## config.mk

```make
export PLATFORM = asap7
export DESIGN_NAME = ps2k_rx
export DESIGN_NICKNAME = d
export VERILOG_FILES = /design/src/rtl/ps2_pkg.sv /design/src/rtl/ps2_filter.sv /design/src/rtl/ps2k_rx.sv
export SDC_FILE = /design/constraint.sdc
export NUM_CORES = 1
export LEC_CHECK = 0
export ABC_AREA = 1
export BUFFER_PORTS_ARGS = -buffer_cell BUFx3_ASAP7_75t_R
export CAP_MARGIN = 20
export CORE_ASPECT_RATIO = 1.75
export CORE_UTILIZATION = 60
export CORNER = WC
export CTS_CLUSTER_DIAMETER = 50
export DETAILED_ROUTE_END_ITERATION = 12
export MAX_ROUTING_LAYER = M5
export PLACE_DENSITY = 0.8
export SETUP_SLACK_MARGIN = 50.0
export SYNTH_ARGS = -nofsm -noshare
export SYNTH_HDL_FRONTEND = slang
export SYNTH_HIERARCHICAL = 1
export SYNTH_MINIMUM_KEEP_SIZE = 0
export SYNTH_SLANG_ARGS = --single-unit
```

## constraint.sdc

```tcl
# times in ps, capacitances in fF
create_clock -name clock -period 450 [get_ports clock]
set_input_delay 135 -clock clock [delete_from_list [all_inputs] [get_ports clock]]
set_output_delay 135 -clock clock [all_outputs]
set_load 2 [all_outputs]
```

## src/rtl/ps2_pkg.sv

```systemverilog
// ps2_pkg: shared PS/2 frame states, set-2 prefix bytes and device-reply classification.
package ps2_pkg;
  typedef enum logic [1:0] {IDLE, DATA, PARITY, STOP} ps2State;
  localparam logic [7:0] PS2_EXT   = 8'hE0;
  localparam logic [7:0] PS2_BRK   = 8'hF0;
  localparam logic [7:0] PS2_PAUSE = 8'hE1;
  function automatic logic isReply(input logic [7:0] b);
    return b inside {8'h00, 8'hAA, 8'hEE, 8'hFA, 8'hFC, 8'hFE, 8'hFF};
  endfunction
endpackage

```

## src/rtl/ps2_filter.sv

```systemverilog
// ps2_filter: two-flop synchroniser plus a glitch filter that only moves after FILTER equal samples.
module ps2_filter #(
  parameter int FILTER = 8
) (
  input  logic clock,
  input  logic reset,
  input  logic line,
  output logic level,
  output logic fall
);
  localparam int CW = $clog2(FILTER + 1);
  localparam logic [CW-1:0] LAST = CW'(FILTER - 1);
  logic [1:0] sync;
  logic [CW-1:0] count;
  always_ff @(posedge clock) begin
    if (reset) begin
      sync  <= 2'b11;
      level <= 1'b1;
      count <= '0;
      fall  <= 1'b0;
    end else begin
      sync <= {sync[0], line};
      fall <= 1'b0;
      if (sync[1] == level) count <= '0;
      else if (count == LAST) begin
        level <= sync[1];
        count <= '0;
        fall  <= level;
      end else count <= count + 1'b1;
    end
  end
endmodule

```

## src/rtl/ps2k_rx.sv

```systemverilog
// ps2k_rx: PS/2 keyboard receiver turning set-2 frames into single make/break key events.
module ps2k_rx
  import ps2_pkg::*;
#(
  parameter int FILTER  = 8,
  parameter int TIMEOUT = 32000
) (
  input  logic       clock,
  input  logic       reset,
  input  logic [1:0] ps2,
  output logic       strb,
  output logic       make,
  output logic       ext,
  output logic [7:0] code,
  output logic       err
);
  localparam int TW = $clog2(TIMEOUT + 1);
  localparam logic [TW-1:0] TLIMIT = TW'(TIMEOUT);
  ps2State state;
  logic fall, dataLevel, unusedClkLevel, unusedDataFall;
  logic [2:0] bitCount, skip;
  logic [7:0] shift;
  logic parBit, byteValid, extFlag, brkFlag;
  logic [TW-1:0] tmo;
  ps2_filter #(.FILTER(FILTER)) clkFilter (
    .clock(clock), .reset(reset), .line(ps2[0]), .level(unusedClkLevel), .fall(fall)
  );
  ps2_filter #(.FILTER(FILTER)) dataFilter (
    .clock(clock), .reset(reset), .line(ps2[1]), .level(dataLevel), .fall(unusedDataFall)
  );
  always_ff @(posedge clock) begin
    if (reset) begin
      state     <= IDLE;
      bitCount  <= '0;
      skip      <= '0;
      shift     <= '0;
      parBit    <= 1'b0;
      byteValid <= 1'b0;
      extFlag   <= 1'b0;
      brkFlag   <= 1'b0;
      tmo       <= '0;
      strb      <= 1'b0;
      make      <= 1'b0;
      ext       <= 1'b0;
      code      <= 8'h00;
      err       <= 1'b0;
    end else begin
      strb      <= 1'b0;
      err       <= 1'b0;
      byteValid <= 1'b0;
      tmo       <= (state == IDLE || fall) ? '0 : tmo + 1'b1;
      if (state != IDLE && tmo == TLIMIT) state <= IDLE;
      else if (fall) begin
        case (state)
          IDLE: if (!dataLevel) begin
            state    <= DATA;
            bitCount <= '0;
          end
          DATA: begin
            shift    <= {dataLevel, shift[7:1]};
            bitCount <= bitCount + 1'b1;
            if (bitCount == 3'd7) state <= PARITY;
          end
          PARITY: begin
            parBit <= dataLevel;
            state  <= STOP;
          end
          default: begin
            state <= IDLE;
            if (dataLevel && ^{shift, parBit}) byteValid <= 1'b1;
            else begin
              err     <= 1'b1;
              extFlag <= 1'b0;
              brkFlag <= 1'b0;
            end
          end
        endcase
      end
      // the received byte stays in shift until the next frame's first data bit
      if (byteValid) begin
        if (skip != 3'd0) skip <= skip - 1'b1;
        else if (shift == PS2_PAUSE) begin
          skip    <= 3'd7;
          extFlag <= 1'b0;
          brkFlag <= 1'b0;
        end else if (shift == PS2_EXT) extFlag <= 1'b1;
        else if (shift == PS2_BRK) brkFlag <= 1'b1;
        else if (!isReply(shift)) begin
          strb    <= 1'b1;
          code    <= shift;
          make    <= !brkFlag;
          ext     <= extFlag;
          extFlag <= 1'b0;
          brkFlag <= 1'b0;
        end
      end
    end
  end
endmodule

```

* Word-level counts from Yosys, hierarchy flattened
Cells that the tools add are included.
** Storage, ports and cells
- Bits in latches :: 0
- Memory bits (read-only) :: 0
- RAM bits :: 0
- Output and inout bits :: 12
- Bits of input ports :: 4
- Register bits :: 62
- Memories kept :: 0
** Cells by class
- Reductions and logical operators :: 28
- Multiplexer cells :: 30
- Eq/ne operators :: 19
- $mul :: 0
- Add/sub/neg operators :: 5
- Div/mod/pow operators :: 0
- Bitwise logic cells :: 11
- Shifts and indexed selects :: 0
- Order comparisons :: 0
** Operators by type and width (number)
- $eq 8x8->1 const B :: 9
- $mux 1 :: 23
- $add 15x1->15 const B :: 1
- $eq 15x15->1 const B :: 1
- $reduce_or 3->1 :: 4
- $reduce_or 6->1 :: 2
- $not 1->1 :: 11
- $mux 3 :: 3
- $reduce_and 3->1 :: 3
- $reduce_xor 9->1 :: 1
- $add 4x1->4 const B :: 2
- $eq 4x3->1 const B :: 2
- $logic_not 8->1 :: 1
- $reduce_bool 7->1 :: 1
- $pmux 2 s3 :: 1
- $pmux 3 s2 :: 1
- $reduce_and 2->1 :: 3
- $reduce_and 6->1 :: 1
- $reduce_bool 2->1 :: 3
- $mux 2 :: 2
- $ne 2x2->1 const B :: 2
- $reduce_and 4->1 :: 1
- $reduce_or 2->1 :: 2
- $add 3x1->3 const B :: 1
- 10 further kinds :: 12

* Logic depth before layout (Yosys ltp)
Gate-level depths: netlist of run 1.
- Depth in word-level cells :: 12
- Gate-level depth with buffers :: 11
- Gate-level depth less buffers :: 9

* Modules after synthesis
The synthesis of run 1 kept the hierarchy.
** Modules (own cells, without submodules)
- ps2k_rx :: sequential area each 13.705 um2, cells an instance 313, area an instance 40.809 um2, instances 1
- ps2_filter :: sequential area each 2.333 um2, cells an instance 34, area an instance 4.943 um2, instances 2

* Worst setup path after synthesis of run 1
No wires, ideal clock.
- Path type :: input to register
- From :: input port reset
- To :: register tmo[8]
- Data required time :: 420.0 ps
- Stages :: 7
- Slack :: 15.5 ps
- Data arrival time :: 404.5 ps
- Buffers on the path :: 2
- Cells stage by stage :: BUFx2 > INVx1 > AND3x1 > BUFx2 > INVx1 > AO21x1 > AOI21x1
** On the way
- Longest elaborated chain between the ends :: 1
** RTL lines
- start: declaration :: RTL line ps2k_rx.sv:9 : input logic reset,
- $reduce_or 2->1 (no source line)
- end signal: assignment :: RTL line ps2k_rx.sv:51 : tmo <= (state == IDLE || fall) ? '0 : tmo + 1'b1;
- end: declaration :: RTL line ps2k_rx.sv:24 : logic [TW-1:0] tmo;
No other way between the ends.
A chain may end at the register's enable or synchronous reset.

* Final worst setup path of run 1
- From :: register shift[3]
- To :: register code[3]
** On the way
- Longest elaborated chain between the ends :: 4
- Elaborated cells between the ends (all ways) :: 16
- Classes of those cells :: 9 x eq/ne; 4 x bitwise; 3 x reduce/logical
** RTL lines
- start: declaration :: RTL line ps2k_rx.sv:22 : logic [7:0] shift;
- start signal: assignment :: RTL line ps2k_rx.sv:60 : shift <= {dataLevel, shift[7:1]};
- $eq 8x8->1 or $logic_not 8->1 (tied branches) :: RTL line ps2_pkg.sv:8 : return b inside {8'h00, 8'hAA, 8'hEE, 8'hFA, 8'hFC, 8'hFE, 8'hFF};
- $reduce_bool 7->1 :: RTL line ps2_pkg.sv:8
- $not 1->1 (no source line)
- $reduce_and 6->1 (no source line)
- end signal: assignment :: RTL line ps2k_rx.sv:90 : code <= shift;
- end: declaration :: RTL line ps2k_rx.sv:14 : output logic [7:0] code,
Several ways; a longest one is shown, not always the timed one.

==> results of run 1 <==
[metrics by stage]
| stage | util | hold slack, ps |
|---|---|---|
| final | 0.7366 | 69.21 |
| after global routing | 0.7366 | 68.09 |
| after CTS | 0.7192 | 69.80 |
| after detailed placement | 0.6634 | 68.92 |
| after global placement | 0.6634 | 67.57 |
| after floorplan | - | 67.36 |
[routing by layer]
layer | up-vias | share of wire | GRT usage
M6 | 0 | 0 | -
M7 | - | 0 | -
M4 | 16 | 0.052 | 0.02503
M2 | 1664 | 0.31 | 0.1332
M1 | 1319 | - | -
M5 | 0 | 0.029 | 0.02650
M3 | 85 | 0.61 | 0.2060
[where the power goes]
part / internal (mW) / leakage (nW) / switching, mW / total (mW)
Combinational: 0.00183 / 622 / 0.00327 / 0.00573
Sequential: 0.128 / 160 / 0.000391 / 0.129
Clock: 0.0694 / 40.7 / 0.0480 / 0.117
[worst reg2reg max path, stage delays in order (launching register included)]
cell      delay, ps
DFFHQNx1        117
NAND2x2          46
NOR3x2           35
INVx2            19
AO21x2           45
INVx3            25
NOR3x2           27
BUFx6f           34
NAND3x1          15
AOI21x1          20
[worst max path at each step]
| stage | endpoint | slack (ps) | cells after the start |
|---|---|---|---|
| 4_1_cts | code[3] | 47 | 9 |
| 2_1_floorplan | shift[5] | 38 | 7 |
| 5_1_grt | code[5] | 31 | 10 |
| 3_5_place_dp | brkFlag | 19 | 9 |
| 3_3_place_gp | extFlag | 24 | 9 |
| 6_report | code[3] | 45 | 9 |
[layout by cell type (no fill, tap or decap), types with 7 or more instances in the layout]
cell type,n
BUFx4,9
AO21x1,11
AOI21x1,34
DFFHQNx1,62
NOR2x2,8
INVx1,47
NAND3x1,19
BUFx2,31
NOR2x1,25
BUFx6f,8
NAND2x2,7
OA21x2,17
AND3x1,14
INVx2,13
BUFx3,21
OAI21x1,21
INVx3,9
AND2x2,7
XOR2x2,9
NAND2x1,22
[sequential cells by signal (all words and copies together), names as in the netlist, 3 cells and up]
| signal | count |
|---|---|
| bitCount | 3 |
| code | 8 |
| clkFilter/count | 4 |
| skip | 3 |
| tmo | 15 |
| shift | 8 |
| dataFilter/count | 4 |
[final cells by class]
cell class | instances | area share
Multi-Input combinational cell | 238 | 0.4776
Sequential cell | 62 | 0.3013
Timing Repair Buffer | 60 | 0.08771
Inverter | 66 | 0.05418
Tap cell | 88 | 0.04276
Clock buffer | 13 | 0.03280
Clock inverter | 3 | 0.003644
[what timing repair did]
item	in CTS	in global routing
endpoints found under the setup margin	25	25
pin swaps	13	17
resized for setup	10	4
gates cloned	2	0
setup buffers	13	15
==> results.ini, run 1 <==
[worst_setup_path]
cp_max_fo=5
crit_type=flip-flop to flip-flop
r2r-start=shift[3]
cp.required_ps=518
critPathTopFamily=simple AND/OR/NAND/NOR gates
cpPeakStageDelay_ps=117
end_kind=flip-flop
rrSetupSlack_ps=45
crit_slowest_cell=DFFHQNx1
worstRegToRegCells=9
crit_chain=NAND2x2, NOR3x2, INVx2, AO21x2, INVx3, NOR3x2, BUFx6f, NAND3x1, AOI21x1
critPathBufInv=3
r2r-end=code[3]
crit_top_cell=NOR3x2
arrival_ps=472
crit_start=shift[3]
start_kind=flip-flop

[synthesis]
avgSynthCellArea_sq_um=0.1331
synth_fp_nets=381
syn_inst=377
syn_area_sq_um=50.18
ys_warn_count=34

[power]
finalPower_uw=252.1
powerDensity_nw_per_um2=4200
leakage_nw=822.4
peakVddDrop_mv=1.403

[place]
dp_worst_setup_slack_ps=18.74
hpwlAfterDp_microns=575.6
place_inst=484
placed_cell_area_sq_um=54.05
place.port_buffers=15
gp_congestion=0.5497

[clocking]
cts_tree=done
ctsHoldBuffers=0
cts.sinks=62
clock_tree.buffer_depth=2
clkTransAtPathRegs_ps=33
clkLatencyLatePin_ps=90
cts_inserted_buffers=9
root_buffer=BUFx4
htreeDepth=3

[outcome]
status=complete, no violations

[drt]
drtIter0Drc=23
wl_m3_microns=484
wirelength_microns=793
num_vias=3084
drc=0
antenna_left=0
via_per_inst=5.819
wl_m2_microns=243
dr_wl_m4_microns=41
first_pass_iters=3
wire_per_inst_microns=1.496

[global_routing]
grt_overflow_total=0
grtUsageTotal=0.1071
grt_pass1_vias=3149
grt_pass1_wl_microns=1297
grt_max_degree=29

[finish]
antennaDiodeCount=0
final_layout_size_suffix_gt1_frac=0.3891
multi_input_area_sq_um=28.66
fill_cells=399
ff_latch_area_sq_um=18.08
fin_area_sq_um=60.01
area_growth_pct=19.58
nNetsFinal=441
instances_no_fill=530

[floorplan]
die_w_microns=8.913
core-area_sq_um=81.47
die-area_sq_um=125.7
ios=16
row_count=44
initial_utilization=0.6160
die_height_microns=14.10

[timing]
fin_crit_ps=404.5
rsz0062_at_grt=yes
clock.fmax_mhz=2472
skew_ps=5.756
fin_setup_tns_ps=0
setup_ws_ps=45.47
hold_viol=0
worstMarginPinSlew_ps=174.5
setup_viol=0
finalMaxSlewViolations=0
relSlewSlack=0.4546
fin_crit_sh=0.8990

[worst_hold_path]
whs_path_depth=1
hold_class=flip-flop to flip-flop
hold-path-endpoint=clkFilter/sync[1]
min_from=clkFilter/sync[0]

[job]
cap_violations=0

(Power assumes the default switching activity.)
==> inputs of run 2 (changes only) <==
--- a/config.mk
+++ b/config.mk
@@ -5,7 +5,6 @@
 export SDC_FILE = /design/constraint.sdc
 export NUM_CORES = 1
 export LEC_CHECK = 0
-export ABC_AREA = 1
 export BUFFER_PORTS_ARGS = -buffer_cell BUFx3_ASAP7_75t_R
 export CAP_MARGIN = 20
 export CORE_ASPECT_RATIO = 1.75
==> run 2 against run 1 <==
Effect of this change:
- total power fell by 11%
- core utilization fell by 0.13 points
- final area fell by 16%
- die area fell by 13%
- worst setup slack got worse by 16 ps
- count of clock-buffer cells in the layout rose by 2
- via count fell by 9.2%
==> results.ini, run 2 <==
[power]
power.internal_uw=177.0
p_comb_frac=0.021
p_clk_frac=0.401
swShare=0.2043
p_seq_frac=0.578
leakage_nw=687.2
finalPower_uw=223.3
peakVddDrop_mv=1.509
p_sw_uw=45.63
powerDensity_nw_per_um2=4451

[global_routing]
grtUsageTotal=0.1134
grtUsagem3=0.2078
grt_busiest_layer=M3
grt_pass1_vias=2763
grt_util_m4=0.02781
m2_usage=0.1390
grt_max_degree=18
grt_pass1_wl_microns=1185
grt_overflow_total=0

[place]
place.port_buffers=15
place_inst=414
gp_congestion=0.5570
hpwlAfterDp_microns=505.6
dp_worst_setup_slack_ps=16.52

[drt]
wl_m3_microns=435
num_vias=2799
wl_m2_microns=224
antenna_left=0
drtIter0Drc=50
via_per_inst=6.125
wirelength_microns=724
dr_wl_m4_microns=37
wire_per_inst_microns=1.584
drc=0
first_pass_iters=4

[finish]
nNetsFinal=377
final_layout_size_suffix_gt1_frac=0.3926
area_growth_pct=18.04
final_cell_mix=62 x DFFHQNx1, 43 x BUFx2, 41 x INVx1
top_register=tmo
largest_register_ffs=15
final_common_cell=DFFHQNx1
top_regs=tmo: 15 flops, code: 8 flops, shift: 8 flops
utilization=0.7353
antennaDiodeCount=0
instances_no_fill=457

[outcome]
status=complete, no violations

[job]
cap_violations=0

[clocking]
clkTransAtPathRegs_ps=30
clkLatencyLatePin_ps=91
root_buffer=BUFx4
htreeDepth=3
cts_tree=done
clock_tree.buffer_depth=2
cts_inserted_buffers=9
cts.sinks=62
ctsHoldBuffers=0

[floorplan]
row_count=40
die_w_microns=8.362
die-area_sq_um=109.8
initial_utilization=0.6229
die_height_microns=13.13
core-area_sq_um=68.23
ios=16

[timing]
fin_setup_tns_ps=0
setup_viol=0
setup_ws_ps=29.84
worstMarginPinSlew_ps=110.5
skew_ps=5.739
hold_viol=0
fin_crit_ps=420.2
rsz0062_at_grt=yes
fin_crit_sh=0.9337
relSlewSlack=0.6548
finalMaxSlewViolations=0
clock.fmax_mhz=2380

[worst_setup_path]
cp_max_fo=5
arrival_ps=493
crit_type=flip-flop to flip-flop
r2r-end=make
r2r-start=shift[5]
start_kind=flip-flop
worstRegToRegCells=7
crit_start=shift[5]
end_kind=flip-flop
crit_end=make
rrSetupSlack_ps=30
cp.required_ps=523

[synthesis]
syn_inst=326
synth_fp_nets=330
ys_warn_count=34
avgSynthCellArea_sq_um=0.1304
syn_area_sq_um=42.50

[worst_hold_path]
hold_class=flip-flop to flip-flop

==> run 2: timing repair <==
action | 4_1_cts | 5_1_grt
resized for setup | 4 | 3
cloned | 3 | 0
setup endpoints to repair | 22 | 30
hold endpoints to repair | 0 | 0
setup buffers | 14 | 11
pin swaps | 13 | 12
==> run 2: metrics by stage <==
step	hold WS [ps]	cell area, sq um
after floorplan	67.36	43.03
after global placement	67.66	45.85
after detailed placement	69.06	45.85
after CTS	69.47	49.09
after global routing	67.76	50.17
final	68.58	50.17
==> run 2: power groups by stage <==
stage	Clock, mW	Sequential (mW)	Combinational (mW)
after global routing	0.0945	0.129	0.00498
final	0.0895	0.129	0.00476
after detailed placement	0	0.134	0.00472
after CTS	0.0896	0.129	0.00475
after floorplan	0	0.134	0.00353
after global placement	0	0.134	0.00465
==> run 2: worst min path at each step <==
stage | slack (ps) | cells past startpoint | end | from
5_1_grt | 68 | 2 | bitCount[2] | reset
3_3_place_gp | 68 | 1 | dataFilter/sync[1] | dataFilter/sync[0]
3_5_place_dp | 69 | 1 | dataFilter/sync[1] | dataFilter/sync[0]
6_report | 69 | 1 | dataFilter/sync[1] | dataFilter/sync[0]
2_1_floorplan | 67 | 1 | clkFilter/sync[1] | clkFilter/sync[0]
4_1_cts | 69 | 1 | dataFilter/sync[1] | dataFilter/sync[0]
==> run 2: routing by layer <==
layer	vias up	part of all wire
M1	1178	-
M2	1504	0.31
M3	93	0.60
M4	24	0.051
M5	0	0.036
M6	0	0
M7	-	0
==> run 2: final cells by class <==
type	instances	area [sq um]
flip-flops and latches	62	18.08
clock buffers	15	1.575
inverters	41	1.793
fillers	352	18.06
well taps	80	2.333
repair buffers	61	4.811
multi-input cells	198	21.58
==> run 2: worst max-delay path, cell delays in order (launching register included) <==
cell and delay (ps):
DFFHQNx1 98, BUFx3 45, OR4x1 55, OA21x2 31, OA31x2 53, NAND3x2 46, OA21x2 43, OA21x2 31
==> inputs of run 3 (changes only) <==
--- a/config.mk
+++ b/config.mk
@@ -8,6 +8,7 @@
 export BUFFER_PORTS_ARGS = -buffer_cell BUFx3_ASAP7_75t_R
 export CAP_MARGIN = 20
 export CORE_ASPECT_RATIO = 1.75
+export CORE_MARGIN = 1.5
 export CORE_UTILIZATION = 60
 export CORNER = WC
 export CTS_CLUSTER_DIAMETER = 50
==> run 3 against run 2 <==
Effect of this change:
- largest cell class unchanged
- sequential cell count stayed put
- final cell count is 1.1% lower
- count of clock-buffer cells in the layout stayed put
- maximum frequency is 0.77% lower
- sequential power hardly changed
- critical path depth stayed put
- first-iteration DRC count is 12% higher
- routed wire length is 4.7% lower
- via count is 1.5% lower
- sequential share of layout area is 0.29 points higher
- critical path type unchanged
- final area is 0.78% lower
==> results.ini, run 3 (synthesis gave the netlist of run 2 again) <==
[clocking]
cts.sinks=62
cts_tree=done
root_buffer=BUFx4
clkTransAtPathRegs_ps=30
clkLatencyLatePin_ps=91
ctsHoldBuffers=0
clock_tree.buffer_depth=2
htreeDepth=3
cts_inserted_buffers=9

[finish]
fin_area_sq_um=49.78
top_regs=tmo: 15 flops, code: 8 flops, shift: 8 flops
largest_register_ffs=15
antennaDiodeCount=0
utilization=0.7295
nNetsFinal=371
final_cell_mix=62 x DFFHQNx1, 41 x INVx1, 31 x NAND2x1, 31 x BUFx2, 27 x AND3x1
final_layout_size_suffix_gt1_frac=0.3817
final_common_cell=DFFHQNx1
area_growth_pct=17.12
top_register=tmo

[timing]
setup_viol=0
hold_viol=0
setup_ws_ps=26.57
fin_crit_ps=423.4
hold_ws_ps=68.31
rsz0062_at_grt=yes
skew_ps=5.384
fin_crit_sh=0.9410
fin_setup_tns_ps=0
clock.fmax_mhz=2362
relSlewSlack=0.6508
worstMarginPinSlew_ps=111.8
finalMaxSlewViolations=0

[power]
peakVddDrop_mv=1.635
p_seq_frac=0.545
leakage_nw=684.1
p_comb_frac=0.020
p_clk_frac=0.435
p_sw_uw=47.36
swShare=0.2000
powerDensity_nw_per_um2=4758
power.internal_uw=188.8

[floorplan]
initial_utilization=0.6229
die_w_microns=9.362
die-area_sq_um=132.3
core-area_sq_um=68.23
row_count=40
die_height_microns=14.13
ios=16

[drt]
dr_wl_m4_microns=35
drtIter0Drc=56
drc=0
first_pass_iters=2
num_vias=2756
wl_m3_microns=404
via_per_inst=6.097
antenna_left=0
wire_per_inst_microns=1.527
wl_m2_microns=226
wirelength_microns=690

[worst_setup_path]
arrival_ps=494
cp_max_fo=4
crit_start=shift[5]
start_kind=flip-flop
crit_type=flip-flop to flip-flop
rrSetupSlack_ps=27
crit_top_cell=XNOR2x2
end_kind=flip-flop
crit_chain=BUFx3, XOR2x2, XNOR2x2, XNOR2x2, XNOR2x2, NAND2x2, AND3x1
r2r-start=shift[5]
cp.required_ps=520
crit_slowest_cell=DFFHQNx1
worstRegToRegCells=7
cpPeakStageDelay_ps=96

[global_routing]
grt_max_degree=18
grt_overflow_total=0
grt_pass1_vias=2668
grt_pass1_wl_microns=1130
grtUsageTotal=0.08844

[place]
hpwlAfterDp_microns=502
place.port_buffers=15
dp_worst_setup_slack_ps=18.30
placed_cell_area_sq_um=45.72
gp_congestion=0.5696

[worst_hold_path]
min_from=dataFilter/sync[0]
whs_path_depth=1
hold_class=flip-flop to flip-flop

[job]
cap_violations=0

[outcome]
status=complete, no violations

## run 3: changes by cell type in the layout (fill, tap and decap cells not counted)
cell / delta
BUFx4f: +1
INVx3: +1
BUFx3: +4
AO31x2: -1
BUFx2: -12
AND5x2: -1
BUFx10: +2
AND2x4: -1
AND2x2: +1
AND5x1: +1
## run 3: final timing paths
check / end
worst min-delay path: dataFilter/sync[1]
worst max register to register: err
worst max-delay path: err
worst min register to register: dataFilter/sync[1]
## run 3: repair_timing
action / CTS / global route
cloned: 2 / 0
endpoints found under the setup margin: 23 / 34
resized for setup: 3 / 3
pin swaps: 5 / 5
hold endpoints to repair: 0 / 0
setup buffers: 15 / 7
## run 3: power groups by stage
stage               logic [mW]  clock network (mW)  registers (mW)
finish                 0.00471               0.103           0.129
global route           0.00499               0.108           0.129
CTS                    0.00470               0.104           0.129
detailed placement     0.00466                   0           0.134
global placement       0.00463                   0           0.134
floorplan              0.00353                   0           0.134
## run 3: layout make-up
cell class              instances  area (sq um)
inverters                      41         1.793
multi-input cells             197         21.11
repair buffers                 56         4.549
well taps                      80         2.333
clock inverters                 1       0.07290
flip-flops and latches         62         18.08
fillers                       348         18.46
clock buffers                  15         1.837
## run 3: metrics by stage
step | power (mW) | std cells
global placement | 0.1386 | 412
global route | 0.2419 | 452
floorplan | 0.1374 | 326
finish | 0.2368 | 452
CTS | 0.2381 | 445
detailed placement | 0.1386 | 412
## run 3: per-layer routing
| layer | GRT usage | vias up | part of all wire |
|---|---|---|---|
| M2 | 0.1046 | 1489 | 0.33 |
| M6 | - | 0 | 0 |
| M1 | - | 1164 | - |
| M7 | - | - | 0 |
| M3 | 0.1617 | 79 | 0.59 |
| M4 | 0.03058 | 24 | 0.051 |
| M5 | 0.02977 | 0 | 0.033 |
## run 3: critical path, delay by kind of cell (launching register included)
kind,cells,cell delay [ps]
xor gates and xnor gates,4,204
DFF,1,96
and+or+nand+nor,2,64
buffers and inverters,1,39
